===== src/rtl/uart_tx_arbiter.sv =====
// uart_tx_arbiter: round-robin arbiter that lets two byte requesters share
// one UART transmitter. A granted byte is latched, started with a one-cycle
// tx_enable pulse, and acknowledged once the transmitter finishes. If the
// transmitter never reports busy within START_TO cycles, the byte is
// acknowledged anyway and the sticky err_to flag is raised.
module uart_tx_arbiter #(
  parameter int START_TO = 16
) (
  input  logic       clk,
  input  logic       n_rst,
  input  logic       req0,
  input  logic [7:0] data0,
  output logic       ack0,
  input  logic       req1,
  input  logic [7:0] data1,
  output logic       ack1,
  output logic       tx_enable,
  output logic [7:0] tx_data,
  input  logic       tx_busy,
  output logic [1:0] grant,
  output logic       err_to,
  input  logic       err_clr
);

  // Wide enough to hold START_TO itself; the counter saturates there.
  localparam int CW = (START_TO < 1) ? 1 : $clog2(START_TO + 1);
  localparam logic [CW-1:0] TO_MAX = CW'(START_TO);

  localparam logic [2:0] S_IDLE      = 3'd0;
  localparam logic [2:0] S_LOAD      = 3'd1;
  localparam logic [2:0] S_WAIT_BUSY = 3'd2;
  localparam logic [2:0] S_WAIT_DONE = 3'd3;
  localparam logic [2:0] S_ACK       = 3'd4;

  logic [2:0]    state_q, state_d;
  logic [1:0]    grant_q, grant_d;
  logic [7:0]    data_q,  data_d;
  logic [CW-1:0] cnt_q,   cnt_d;
  logic          last_q,  last_d;   // 1: requester 1 was served last
  logic          err_q,   err_d;

  logic          pick1;
  logic          timeout;
  logic [CW-1:0] cnt_inc;

  // Next-state, arbitration, start-timeout and error-flag logic.
  always_comb begin
    state_d = state_q;
    grant_d = grant_q;
    data_d  = data_q;
    cnt_d   = cnt_q;
    last_d  = last_q;
    timeout = 1'b0;
    // On a tie the requester that was not served last wins.
    pick1   = req1 & (~req0 | ~last_q);
    cnt_inc = (cnt_q == TO_MAX) ? cnt_q : cnt_q + CW'(1);

    case (state_q)
      S_IDLE: begin
        if (!tx_busy && (req0 || req1)) begin
          grant_d = pick1 ? 2'b10 : 2'b01;
          data_d  = pick1 ? data1 : data0;
          state_d = S_LOAD;
        end
      end
      S_LOAD: begin
        cnt_d   = '0;
        state_d = S_WAIT_BUSY;
      end
      S_WAIT_BUSY: begin
        if (tx_busy) begin
          state_d = S_WAIT_DONE;
        end else begin
          cnt_d = cnt_inc;
          if (cnt_inc == TO_MAX) begin
            timeout = 1'b1;
            state_d = S_ACK;
          end
        end
      end
      S_WAIT_DONE: begin
        if (!tx_busy) begin
          state_d = S_ACK;
        end
      end
      S_ACK: begin
        last_d  = grant_q[1];
        grant_d = 2'b00;
        state_d = S_IDLE;
      end
      default: begin
        grant_d = 2'b00;
        state_d = S_IDLE;
      end
    endcase

    // A timeout in the same cycle as a clear request keeps the flag set.
    if (timeout) begin
      err_d = 1'b1;
    end else if (err_clr) begin
      err_d = 1'b0;
    end else begin
      err_d = err_q;
    end
  end

  // State registers with asynchronous active-low reset.
  always_ff @(posedge clk or negedge n_rst) begin
    if (!n_rst) begin
      state_q <= S_IDLE;
      grant_q <= 2'b00;
      data_q  <= 8'h00;
      cnt_q   <= '0;
      last_q  <= 1'b1;
      err_q   <= 1'b0;
    end else begin
      state_q <= state_d;
      grant_q <= grant_d;
      data_q  <= data_d;
      cnt_q   <= cnt_d;
      last_q  <= last_d;
      err_q   <= err_d;
    end
  end

  // Pulses are pure state decodes, so reset clears them immediately.
  assign tx_enable = (state_q == S_LOAD);
  assign ack0      = (state_q == S_ACK) & grant_q[0];
  assign ack1      = (state_q == S_ACK) & grant_q[1];
  assign tx_data   = data_q;
  assign grant     = grant_q;
  assign err_to    = err_q;

endmodule


===== config.mk =====
export PLATFORM = ihp-sg13g2
export DESIGN_NAME = uart_tx_arbiter
export DESIGN_NICKNAME = d
export VERILOG_FILES = /design/src/rtl/uart_tx_arbiter.sv
export SDC_FILE = /design/constraint.sdc
export NUM_CORES = 1
export LEC_CHECK = 0
export BUFFER_PORTS_ARGS = -buffer_cell sg13g2_buf_2
export CORE_MARGIN = 20
export CORE_UTILIZATION = 45
export CTS_BUF_LIST = sg13g2_buf_8 sg13g2_buf_16
export DETAILED_ROUTE_END_ITERATION = 10
export HOLD_SLACK_MARGIN = 0.05
export PLACE_DENSITY = 0.8
export SETUP_SLACK_MARGIN = 0.3
export SYNTH_ARGS = -nofsm -noshare
export SYNTH_HDL_FRONTEND = slang
export SYNTH_SLANG_ARGS = --single-unit

===== constraint.sdc =====
create_clock -name clk -period 1.65 [get_ports clk]
set_input_delay 0.165 -clock clk [delete_from_list [all_inputs] [get_ports clk]]
set_output_delay 0.165 -clock clk [all_outputs]
set_load 0.02 [all_outputs]

===== ihp-sg13g2_excerpts/config.mk =====
# Some lines of ihp-sg13g2/config.mk
# A value set with ?= is a default, which the design's own settings replace.
export DONT_USE_CELLS += \
sg13g2_lgcp_1 \
sg13g2_sighold \
sg13g2_slgcp_1 \
sg13g2_dfrbp_2
export MIN_ROUTING_LAYER    ?= Metal2
export MAX_ROUTING_LAYER    ?= Metal5

===== ihp-sg13g2_excerpts/tech.lef =====
# Some lines of ihp-sg13g2/lef/sg13g2_tech.lef
LAYER Metal2
  TYPE ROUTING ;
  DIRECTION VERTICAL ;
  PITCH 0.48 ;
  WIDTH 0.20 ;
END Metal2
LAYER Metal3
  TYPE ROUTING ;
  DIRECTION HORIZONTAL ;
  PITCH 0.42 ;
  WIDTH 0.20 ;
END Metal3
LAYER Metal4
  TYPE ROUTING ;
  DIRECTION VERTICAL ;
  PITCH 0.48 ;
  WIDTH 0.20 ;
END Metal4
LAYER Metal5
  TYPE ROUTING ;
  DIRECTION HORIZONTAL ;
  PITCH 0.42 ;
  WIDTH 0.20 ;
END Metal5
# Some lines of ihp-sg13g2/lef/sg13g2_stdcell.lef
SITE CoreSite
  CLASS CORE ;
  SIZE 0.48 BY 3.78 ;
END CoreSite

===== ihp-sg13g2_excerpts/setRC.tcl =====
# Some lines of ihp-sg13g2/setRC.tcl
# kohm/um and pF/um, for estimates until the routed wires are extracted.
set_layer_rc -layer Metal2 -resistance 2.53519E-03 -capacitance 1.69121E-04
set_layer_rc -layer Metal3 -resistance 1.54329E-03 -capacitance 1.82832E-04
set_layer_rc -layer Metal4 -resistance 6.31424E-04 -capacitance 1.66454E-04
set_layer_rc -layer Metal5 -resistance 6.84051E-04 -capacitance 8.57431E-05
set_wire_rc -signal -resistance 2.07259E-03 -capacitance 1.73072E-04
set_wire_rc -clock -resistance 2.48603E-03 -capacitance 1.44812E-04

===== ihp-sg13g2_excerpts/cells.lib =====
/* Excerpt of the cell library that the flow read, with its values unchanged. It holds, for a
   selection of cell families, the type with the most instances after synthesis (run 1). Some cells
   of the worst setup path after layout (run 1) are included. Delay tables are given for some arcs
   of that path. The other tables are samples, cut to their first index points. Everything else is
   left out. */
/* ihp-sg13g2/lib/sg13g2_stdcell_typ_1p20V_25C.lib */
library (sg13g2_stdcell_typ_1p20V_25C) {
  delay_model : table_lookup;
  capacitive_load_unit (1,pf);
  leakage_power_unit : "1pW";
  time_unit : "1ns";
  voltage_unit : "1V";
  nom_temperature : 25;
  nom_voltage : 1.2;
  operating_conditions (sg13g2_stdcell_typ_1p20V_25C) {
    process : 1;
    temperature : 25;
    voltage : 1.2;
  }
  power_lut_template (POWER_7x7ds1) {
    variable_1 : input_transition_time;
    variable_2 : total_output_net_capacitance;
  }
  lu_table_template (TIMING_DELAY_7x7ds1) {
    variable_1 : input_net_transition;
    variable_2 : total_output_net_capacitance;
  }
  power_lut_template (passive_POWER_7x1ds1) {
    variable_1 : input_transition_time;
  }
  cell (sg13g2_a21oi_1) {
    area : 9.072;
    cell_leakage_power : 114.477;
    pin (Y) {
      direction : "output";
      function : "!((A1*A2)+B1)";
    }
    pin (A1) {
      direction : "input";
      capacitance : 0.00301392;
      rise_capacitance : 0.00298592;
      fall_capacitance : 0.00304192;
    }
    pin (A2) {
      direction : "input";
      capacitance : 0.00304949;
      rise_capacitance : 0.00309582;
      fall_capacitance : 0.00300316;
    }
    pin (B1) {
      direction : "input";
      capacitance : 0.00287829;
      rise_capacitance : 0.0029488;
      fall_capacitance : 0.00280779;
    }
  }
  cell (sg13g2_dfrbpq_1) {
    area : 48.9888;
    cell_leakage_power : 510.516;
    pin (Q) {
      direction : "output";
      function : "IQ";
      timing () {
        related_pin : "CLK";
        timing_sense : non_unate;
        timing_type : rising_edge;
        cell_fall (TIMING_DELAY_7x7ds1) {
          index_1 ("0.0186, 0.0966, 0.174, 0.3294, 0.6408, 1.263, 2.5074");
          index_2 ("0.001, 0.0234, 0.039, 0.0648, 0.108, 0.18, 0.3");
          values ( \
            "0.154285, 0.209118, 0.243731, 0.300859, 0.396453, 0.555453, 0.820278", \
            "0.191894, 0.246853, 0.281603, 0.338701, 0.434144, 0.593605, 0.857955", \
            "0.217177, 0.272107, 0.306819, 0.363899, 0.459339, 0.618299, 0.883161", \
            "0.253708, 0.308658, 0.343414, 0.400468, 0.495945, 0.654813, 0.919667", \
            "0.304544, 0.359502, 0.394272, 0.451322, 0.546755, 0.705678, 0.97054", \
            "0.373717, 0.428682, 0.463415, 0.520528, 0.615938, 0.774976, 1.03977", \
            "0.460282, 0.51517, 0.549932, 0.607023, 0.702482, 0.861511, 1.12629" \
          );
        }
      }
    }
    pin (CLK) {
      direction : "input";
      capacitance : 0.00276968;
      rise_capacitance : 0.00296935;
      fall_capacitance : 0.00253673;
      internal_power () {
        rise_power (passive_POWER_7x1ds1) {
          index_1 ("0.0186, 0.0966, 0.174");
          values ( \
            "0.0110468, 0.0106605, 0.0106869" \
          );
        }
      }
    }
    pin (D) {
      direction : "input";
      capacitance : 0.00141962;
      rise_capacitance : 0.00140953;
      fall_capacitance : 0.00142972;
    }
    pin (RESET_B) {
      direction : "input";
      capacitance : 0.00508666;
      rise_capacitance : 0.00509659;
      fall_capacitance : 0.00507838;
    }
    ff (IQ,IQN) {
      clear : "RESET_B'";
      clocked_on : "CLK";
      next_state : "D";
    }
  }
  cell (sg13g2_inv_1) {
    area : 5.4432;
    cell_leakage_power : 63.0032;
    pin (Y) {
      direction : "output";
      function : "!(A)";
    }
    pin (A) {
      direction : "input";
      capacitance : 0.00286745;
      rise_capacitance : 0.0029192;
      fall_capacitance : 0.00281571;
    }
  }
  cell (sg13g2_mux2_1) {
    area : 18.144;
    cell_leakage_power : 246.339;
    pin (X) {
      direction : "output";
      function : "(!S*A0)+(S*A1)";
      internal_power () {
        related_pin : "S";
        rise_power (POWER_7x7ds1) {
          index_1 ("0.0186, 0.0966, 0.174");
          index_2 ("0.001, 0.0234");
          values ( \
            "0.00907677, 0.00945737", \
            "0.00898543, 0.00934673", \
            "0.00895423, 0.00924473" \
          );
        }
      }
    }
    pin (A0) {
      direction : "input";
      capacitance : 0.00278055;
      rise_capacitance : 0.00282301;
      fall_capacitance : 0.00273808;
    }
    pin (A1) {
      direction : "input";
      capacitance : 0.00288461;
      rise_capacitance : 0.0029269;
      fall_capacitance : 0.00284232;
    }
    pin (S) {
      direction : "input";
      capacitance : 0.00505031;
      rise_capacitance : 0.00509659;
      fall_capacitance : 0.00500403;
    }
  }
  cell (sg13g2_nand2b_1) {
    area : 9.072;
    pin (Y) {
      direction : "output";
      function : "!(!A_N*B)";
      timing () {
        related_pin : "A_N";
        timing_sense : positive_unate;
        timing_type : combinational;
        cell_fall (TIMING_DELAY_7x7ds1) {
          index_1 ("0.0186, 0.0966, 0.174, 0.3294, 0.6408, 1.263, 2.5074");
          index_2 ("0.001, 0.0234, 0.039, 0.0648, 0.108, 0.18, 0.3");
          values ( \
            "0.0626503, 0.158686, 0.222765, 0.32854, 0.505194, 0.799829, 1.29049", \
            "0.0948581, 0.191487, 0.25572, 0.361616, 0.538731, 0.83314, 1.32399", \
            "0.11484, 0.211766, 0.276001, 0.381948, 0.558875, 0.853438, 1.34449", \
            "0.142651, 0.240671, 0.305152, 0.411212, 0.588038, 0.882696, 1.37386", \
            "0.179495, 0.280579, 0.34457, 0.450354, 0.627321, 0.922105, 1.41301", \
            "0.224471, 0.333789, 0.397423, 0.502937, 0.67897, 0.973889, 1.46451", \
            "0.27708, 0.403655, 0.467955, 0.573956, 0.750569, 1.04411, 1.53455" \
          );
        }
      }
    }
    pin (A_N) {
      direction : "input";
      capacitance : 0.00224218;
      rise_capacitance : 0.0022721;
      fall_capacitance : 0.00221226;
    }
    pin (B) {
      direction : "input";
      capacitance : 0.00302537;
      rise_capacitance : 0.00314371;
      fall_capacitance : 0.00290704;
    }
  }
  cell (sg13g2_o21ai_1) {
    area : 9.072;
    cell_leakage_power : 126.64;
    pin (Y) {
      direction : "output";
      function : "!((A1+A2)*B1)";
    }
    pin (A1) {
      direction : "input";
      capacitance : 0.00337155;
      rise_capacitance : 0.00346418;
      fall_capacitance : 0.00327892;
    }
    pin (A2) {
      direction : "input";
      capacitance : 0.0033406;
      rise_capacitance : 0.00352754;
      fall_capacitance : 0.00315366;
    }
    pin (B1) {
      direction : "input";
      capacitance : 0.00320963;
      rise_capacitance : 0.00329962;
      fall_capacitance : 0.00311964;
    }
  }
}

---- Word level (Yosys, flattened, before mapping) ----
Index checks and enable logic that the tools add are counted.
operators by class
  bitwise gates (word level) .............. 7
  add/sub/neg operators ................... 1
  equality and inequality tests ........... 10
  reduce and logical (&&, ||, !) cells .... 11
  multiplexer cells ....................... 17
operators by type and width
  operator                                       number
  2-to-1 mux 3 bit                               4
  one-hot mux 3 bit (4 select lines)             1
  == test 5 bit, second input constant           2
  2-to-1 mux 5 bit                               2
  one-hot mux 5 bit (2 select lines)             1
  2-to-1 mux 8 bit                               1
  == test 3 x 2 -> 1 bit, second input constant  2
  inequality test 2 bit, second input constant   3
  AND reduction 2 bit                            3
  adder 5 x 1 -> 5 bit, second input constant    1
  2-to-1 mux 1 bit                               5
  2-to-1 mux 2 bit                               2
  one-hot mux 2 bit (2 select lines)             1
  nonzero test 2 bit                             2
  AND 1 bit                                      3
  == test 3 x 1 -> 1 bit, second input constant  1
  == test 3 bit, second input constant           1
  zero test 3 bit                                1
  inequality test 3 bit, second input constant   1
  inverter 1 bit                                 3
  AND reduction 3 bit                            1
  OR reduction 3 bit                             1
  logical AND 1 bit                              1
  zero test 1 bit                                1
  2 further kinds                                2
storage, ports and cells
  register bits after elaboration ......... 20

---- Depth between registers and ports, before layout ----
Gate-level depths: netlist (run 1).
  depth in word-level cells ............... 7
  gate-level depth with buffers ........... 5
  mapped depth without buffers ............ 4

---- Worst setup path after synthesis (run 1) ----
OpenSTA, ideal clock, no wires.
  path type ............................... flip-flop to flip-flop
  start point ............................. register state_q[1]
  end point ............................... register data_q[0] (netlist: tx_data[0])
  stages on the path, launching flop included .. 6
  setup time .............................. 0.122 ns
  arrival ................................. 0.752 ns
  path slack .............................. 0.776 ns
  buffers on the path ..................... 1
  cells stage by stage .................... dfrbpq_1 -> nor3_2 -> o21ai_1 -> nand2b_1 -> buf_4 -> mux2_1
on the way
  longest elaborated chain between the ends .. 2
RTL lines
  item                           line  text
  start, declared                35    logic [2:0] state_q, state_d;
  start signal, assigned         117   state_q <= state_d;
  zero test 3 bit                58    case (state_q)
  AND reduction 2 bit (no line)  --
  end signal, assigned           119   data_q <= data_d;
  end, declared                  37    logic [7:0] data_q, data_d;
Every way passes these cells.
A chain may end at the register's enable or synchronous reset.

---- Worst setup path after layout (run 1) ----
  start point ............................. register state_q[1]
  end point ............................... register data_q[4] (netlist: tx_data[4])
The elaborated chain is that of the path after synthesis.

---- Cells and area after synthesis (run 1), for the excerpt's cell types ----
cells by type
  cell              number  area (sq um)
  dfrbpq_1          20      979.8
  mux2_1            17      308.4
  a21oi_1           7       63.5
  o21ai_1           7       63.5
  inv_1             7       38.1
  nand2b_1          4       36.3
  other types (17)  38      368.2
  total             100     1857.9

---- Slew, load and delay along the final worst setup path (run 1) ----
With extracted wires. A load is pins plus wire; the timer also models wire resistance, so a delay can differ from the table's value at that load.
launch
  path type ............................... flip-flop to flip-flop
  launch clock arrival .................... 0.1349 ns
arcs
  cell      arc       edge in and out  wire delay to the input (ns)  slew at the input (ns)  output load (pF)  cell delay (ns)
  dfrbpq_1  CLK -> Q  rise -> fall     0.0000                        0.0236                  0.0340            0.2349
  nor3_2    A -> Y    fall -> rise     0.0001                        0.1093                  0.0058            0.1192
  o21ai_1   B1 -> Y   rise -> fall     0.0001                        0.0801                  0.0176            0.1279
  nand2b_1  A_N -> Y  fall -> fall     0.0001                        0.1181                  0.0542            0.3231
  mux2_1    S -> X    fall -> rise     0.0010                        0.3161                  0.0047            0.2078
at the end point
  arrival ................................. 1.1490 ns
  required time ........................... 1.6665 ns
  path slack .............................. 0.5174 ns

==> flow_metrics.env, run 1 <==
export IMPL_outcome="complete, no violations"
export IMPL_std_cell_rows=16
export IMPL_hold_viol_final=0
export IMPL_drt_iter0_drc=41
export IMPL_dr_total_vias=854
export IMPL_tritoncts="built"
export IMPL_crit_required_ps=1670
export IMPL_grt_start_max_net_pins=9
export IMPL_hold_path_class="input port to register"
export IMPL_synth_nets=122
export IMPL_routed_wl_mm=3.54
export IMPL_start_kind="register"
export IMPL_fin_ws_ps=517
export IMPL_cts_setup_buffers=0
export IMPL_ys_seq_area_share_pct=52.7
export IMPL_multiInputGateArea_um2=816
export IMPL_report_final_slew_viol_count=0
export IMPL_grt_pass1_vias=857
export IMPL_power_density_mw_per_mm2=833
export IMPL_synth_distinct_cells=23
export IMPL_cts_made_buffers=5
export IMPL_fmaxAchievable_ghz=0.883
export IMPL_crit_type="register to register"
export IMPL_io_buffers=35
export IMPL_clock_skew_ps=2.25
export IMPL_drv_fanout=0
export IMPL_gp_congestion=0.510
export IMPL_io_pins=36
export IMPL_drc_errors=0
export IMPL_setup_viol=0
export IMPL_cts_resized=0
export IMPL_clk_pin_slew_ps=30
export IMPL_regArea_um2=980
export IMPL_n_fill_cell=214
export IMPL_drt_vias_per_instance=6.06
export IMPL_numClockSinks=20
export IMPL_total_power_mw=1.91
export IMPL_drive_gt1_share_pct=29.8
export IMPL_area_delta_synth_final_pct=23.3
export IMPL_drv_cap=0
export IMPL_wl_per_cell_um=25.1
export IMPL_die_x_um=104
export IMPL_arrival_ps=1150
export IMPL_clock_path_buffers=2
export IMPL_period_share_pct=68.6
export IMPL_finalSetupTns_ps=0
export IMPL_worst_path_max_fanout=8
export IMPL_n_antenna_cell=0
export IMPL_place_hpwl_mm=2.87
export IMPL_cp_end_kind="register"
export IMPL_grt_pass1_wl_mm=5.65
export IMPL_die_h_um=104
export IMPL_p_leak_nw=110
export IMPL_reg2reg_slack_ps=520
export IMPL_detail_route_first_pass_iterations=4
export IMPL_rsz0062_at_grt="no"
export IMPL_tapCellCount=0
export IMPL_htreeDepth=2
export IMPL_clk_latency_ps=140
export IMPL_cts_root_buf="buf_8"
export IMPL_mappedNetlistArea_mm2=0.00186
export IMPL_worst_pin_slew_ps=316
export IMPL_postCtsHoldBufs=0
export IMPL_slew_headroom_pct=87.4
export IMPL_start_util_pct=48.1
export IMPL_pre_cts_ws_ps=511
export IMPL_grt_overflow=0
export IMPL_fin_crit_ps=1130
export IMPL_yosys_warnings=1
export IMPL_post_synth_inst_count=100
export IMPL_ys_seq_elements=20
export IMPL_antenna_found_initial=0
export IMPL_dieArea_mm2=0.0109
export IMPL_core_area_mm2=0.00386
export IMPL_ant_nets=0
export IMPL_ir_worst_vdd_mv=5.42
export IMPL_layout_nets=165
export IMPL_track_usage_pct=4.91
export IMPL_postSynthAreaPerCell_um2=18.6
Yosys cell counts:
| master | number | area [um^2] |
|---|---|---|
| dfrbpq_1 | 20 | 980 |
| mux2_1 | 17 | 308 |
| a21oi_1 | 7 | 63.5 |
| inv_1 | 7 | 38.1 |
| o21ai_1 | 7 | 63.5 |
| and2_1 | 5 | 45.4 |
| nand2_1 | 5 | 36.3 |
| nand3_1 | 5 | 45.4 |
| nor2_1 | 5 | 36.3 |
| nand2b_1 | 4 | 36.3 |
| nor3_1 | 3 | 27.2 |
| a21o_1 | 2 | 25.4 |
| a22oi_1 | 2 | 21.7 |
| nor2b_1 | 2 | 18.1 |
| and3_1 | 1 | 12.7 |
| and4_1 | 1 | 14.5 |
| buf_2 | 1 | 9.07 |
| buf_4 | 1 | 14.5 |
| nand3b_1 | 1 | 12.7 |
| nor2b_2 | 1 | 12.7 |
| nor3_2 | 1 | 16.3 |
| nor4_1 | 1 | 10.9 |
| or2_1 | 1 | 9.07 |
layout by cell type, fill, tap and decap left out, drive strengths merged:
master and n:
nor4 1, mux2 17, dfrbpq 20, nor2b 3, buf 43, nand2 5
inv 7, a21oi 7, a22oi 2, or2 1, and3 1, nand2b 4
nand3 5, a21o 2, and4 1, nor2 5, nand3b 1, and2 5
o21ai 7, nor3 4
power breakdown:
part	internal, mW	total (mW)	switching, mW
clock	0.223	0.338	0.116
sequential	0.935	1.04	0.110
combinational	0.267	0.525	0.258
flip-flops by register name, indices dropped and copies added, names as in the netlist:
| register | count |
|---|---|
| tx_data | 8 |
| err_to | 1 |
| cnt_q | 5 |
| grant | 2 |
| last_q | 1 |
| state_q | 3 |
cell families (layout without fill, tap and decap cells):
kind of cell / count (synthesis) / count (layout) / synth area share (%)
and+or+nand+nor: 36 / 36 / 18.0
buffers and inverters: 9 / 50 / 3.32
muxes: 17 / 17 / 16.6
AOI/OAI and AO/OA: 18 / 18 / 9.37
DFF: 20 / 20 / 52.7
layout make-up:
type                    instances  area share [%]
multi-input cells              71            35.6
clock buffers                   5            5.15
inverters                       7            1.66
flip-flops and latches         20            42.8
repair buffers                 38            14.8
metal layers:
| layer | GRT usage (%) | share of wire (%) | routed length (um) | vias up |
|---|---|---|---|---|
| Metal1 | - | - | - | 449 |
| Metal3 | 6.49 | 39 | 1370 | 8 |
| Metal4 | 0 | 0.76 | 27 | 0 |
| Metal2 | 14.2 | 61 | 2140 | 397 |
| Metal5 | 0 | 0 | 0 | - |
worst max-delay path, stage by stage (launching register included):
cell	delay, ps
dfrbpq_1	230
nor3_2	120
o21ai_1	130
nand2b_1	320
mux2_1	210
per-stage QoR:
stage / cells / utilization (%) / hold WS (ps) / area, um^2
3_3_place_gp: 136 / 56.3 / 284 / 2170
4_1_cts: 141 / 59.4 / 216 / 2290
5_1_grt: 141 / 59.4 / 231 / 2290
3_5_place_dp: 136 / 56.3 / 283 / 2170
2_1_floorplan: 100 / - / 262 / 1860
6_report: 141 / 59.4 / 215 / 2290
worst paths after layout:
check,start,depth (start not counted),end
worst max-delay path,state_q[1],4,tx_data[4]
worst min-delay path,err_clr,3,err_to
worst max register to register,state_q[1],4,tx_data[4]
worst min register to register,err_to,2,err_to
max in group asynchronous,n_rst,2,tx_data[6]
min in group asynchronous,n_rst,1,cnt_q[1]
Power figures use the tool's default switching activity.
==> run 2, diff against run 1 <==
Clock period 1.65 ns to 1.16 ns, I/O delays scaled along.
==> run 2 against run 1 <==
  * Utilization rose by 9.4 points
  * Die area did not move
  * Global-route usage up 1.1 points
  * Highest routed layer unchanged
==> flow_metrics.env, run 2 (synthesized netlist as in run 1, its figures left out) <==
export IMPL_outcome="complete, no violations"
export IMPL_ant_nets=0
export IMPL_drv_fanout=0
export IMPL_largest_reg_flops=8
export IMPL_std_cell_rows=16
export IMPL_track_usage_pct=5.99
export IMPL_crit_type="register to primary output"
export IMPL_setup_viol=0
export IMPL_antenna_found_initial=0
export IMPL_grt_pass1_wl_mm=6.80
export IMPL_io_pins=36
export IMPL_tritoncts="built"
export IMPL_start_kind="register"
export IMPL_gp_congestion=0.520
export IMPL_power_density_mw_per_mm2=1140
export IMPL_postCtsHoldBufs=0
export IMPL_die_x_um=104
export IMPL_clock_path_buffers=2
export IMPL_slew_headroom_pct=91.7
export IMPL_drt_vias_per_instance=5.95
export IMPL_cp_slowest_cell="dfrbpq_2"
export IMPL_fin_crit_ps=894
export IMPL_wl_per_cell_um=26.8
export IMPL_clock_skew_ps=2.67
export IMPL_n_antenna_cell=0
export IMPL_dieArea_mm2=0.0109
export IMPL_worst_path_max_fanout=5
export IMPL_total_power_mw=3.03
export IMPL_drt_iter0_drc=82
export IMPL_drc_errors=0
export IMPL_routed_wl_mm=4.61
export IMPL_arrival_ps=780
export IMPL_htreeDepth=2
export IMPL_crit_top_cell="buf_1"
export IMPL_hold_path_class="input port to register"
export IMPL_fmaxAchievable_ghz=1.12
export IMPL_io_buffers=35
export IMPL_final_common_cell="buf_2"
export IMPL_cp_cell_sequence="buf_1, buf_1, nor2b_2, and2_2, buf_8"
export IMPL_drv_cap=0
export IMPL_layout_common_cells="35 x buf_2, 26 x buf_1, 17 x mux2_1, 15 x dfrbpq_1, 9 x buf_8"
export IMPL_dr_total_vias=1023
export IMPL_core_area_mm2=0.00386
export IMPL_crit_required_ps=1040
export IMPL_tapCellCount=0
export IMPL_ir_worst_vdd_mv=12.3
export IMPL_hold_viol_final=0
export IMPL_detail_route_first_pass_iterations=4
export IMPL_grt_start_max_net_pins=9
export IMPL_cp_end_kind="primary output"
export IMPL_area_delta_synth_final_pct=42.8
export IMPL_slowest_delay_ps=210
export IMPL_grt_pass1_vias=977
export IMPL_place_hpwl_mm=3.26
export IMPL_clk_latency_ps=140
export IMPL_cts_root_buf="buf_8"
export IMPL_cts_made_buffers=5
export IMPL_worst_pin_slew_ps=208
export IMPL_period_share_pct=77.1
export IMPL_p_leak_nw=97.6
export IMPL_layout_nets=193
export IMPL_report_final_slew_viol_count=0
export IMPL_start_util_pct=48.1
export IMPL_drive_gt1_share_pct=37.8
export IMPL_rsz0062_at_grt="yes"
export IMPL_grt_overflow=0
export IMPL_clk_pin_slew_ps=30
export IMPL_reg2reg_slack_ps=270
export IMPL_die_h_um=104
export IMPL_finalSetupTns_ps=0
export IMPL_numClockSinks=20
## run 2: cell types whose count changed in the layout (fill, tap and decap cells not counted), moves of 2 or more
cell | previous run | this run
buf_1 | 3 | 26
dfrbpq_1 | 20 | 15
dfrbpq_2 | 0 | 5
buf_8 | 5 | 9
a21oi_1 | 7 | 4
a21oi_2 | 0 | 3
nor2_1 | 5 | 2
nor2_2 | 0 | 3
and2_1 | 5 | 3
and2_2 | 0 | 2
## run 2: worst paths after layout
check	start	end	cells past startpoint
min in group asynchronous	n_rst	cnt_q[3]	1
min	err_clr	err_to	3
max reg2reg	state_q[1]	tx_data[7]	5
min reg2reg	err_to	err_to	2
max	state_q[1]	tx_enable	5
max in group asynchronous	n_rst	tx_data[1]	2
## run 2: final cells by class
| class | count | area [um^2] |
|---|---|---|
| clock buffers | 5 | 118 |
| repair buffers | 66 | 615 |
| inverters | 7 | 45.4 |
| fillers | 177 | 1210 |
| clock inverters | 3 | 16.3 |
| flip-flops and latches | 20 | 989 |
| multi-input cells | 71 | 869 |
## run 2: worst max-delay path: cells and delay by family (launching register included)
family | cells | cell delay, ps
buf+inv | 3 | 250
flops | 1 | 210
simple gates | 2 | 190
## run 2: repair_timing
| action | in CTS | in global routing |
|---|---|---|
| pin swaps | 5 | 13 |
| setup buffers | 14 | 13 |
| resized for setup | 13 | 13 |
| endpoints found under the hold margin | 0 | 0 |
| setup endpoints to repair | 18 | 22 |
## run 2: metal layers
metal	vias to the layer above	track usage [%]	routed length, um
Metal5	-	0	0
Metal4	0	0	173
Metal3	44	7.30	1650
Metal2	474	18.2	2780
Metal1	505	-	-
## run 2: report_power, final
group          switching [mW]  internal (mW)
logic                   0.481          0.521
clock network           0.195          0.325
registers               0.169           1.34
total                   0.845           2.19
## run 2: stage by stage
stage	std cells	area [um^2]	utilization (%)	hold slack (ps)	worst slack, ps
4_1_cts	159	2500	64.8	166	277
2_1_floorplan	100	1860	-	213	323
5_1_grt	172	2650	68.7	188	196
3_3_place_gp	137	2190	56.6	281	189
3_5_place_dp	137	2190	56.6	286	147
6_report	172	2650	68.7	174	266
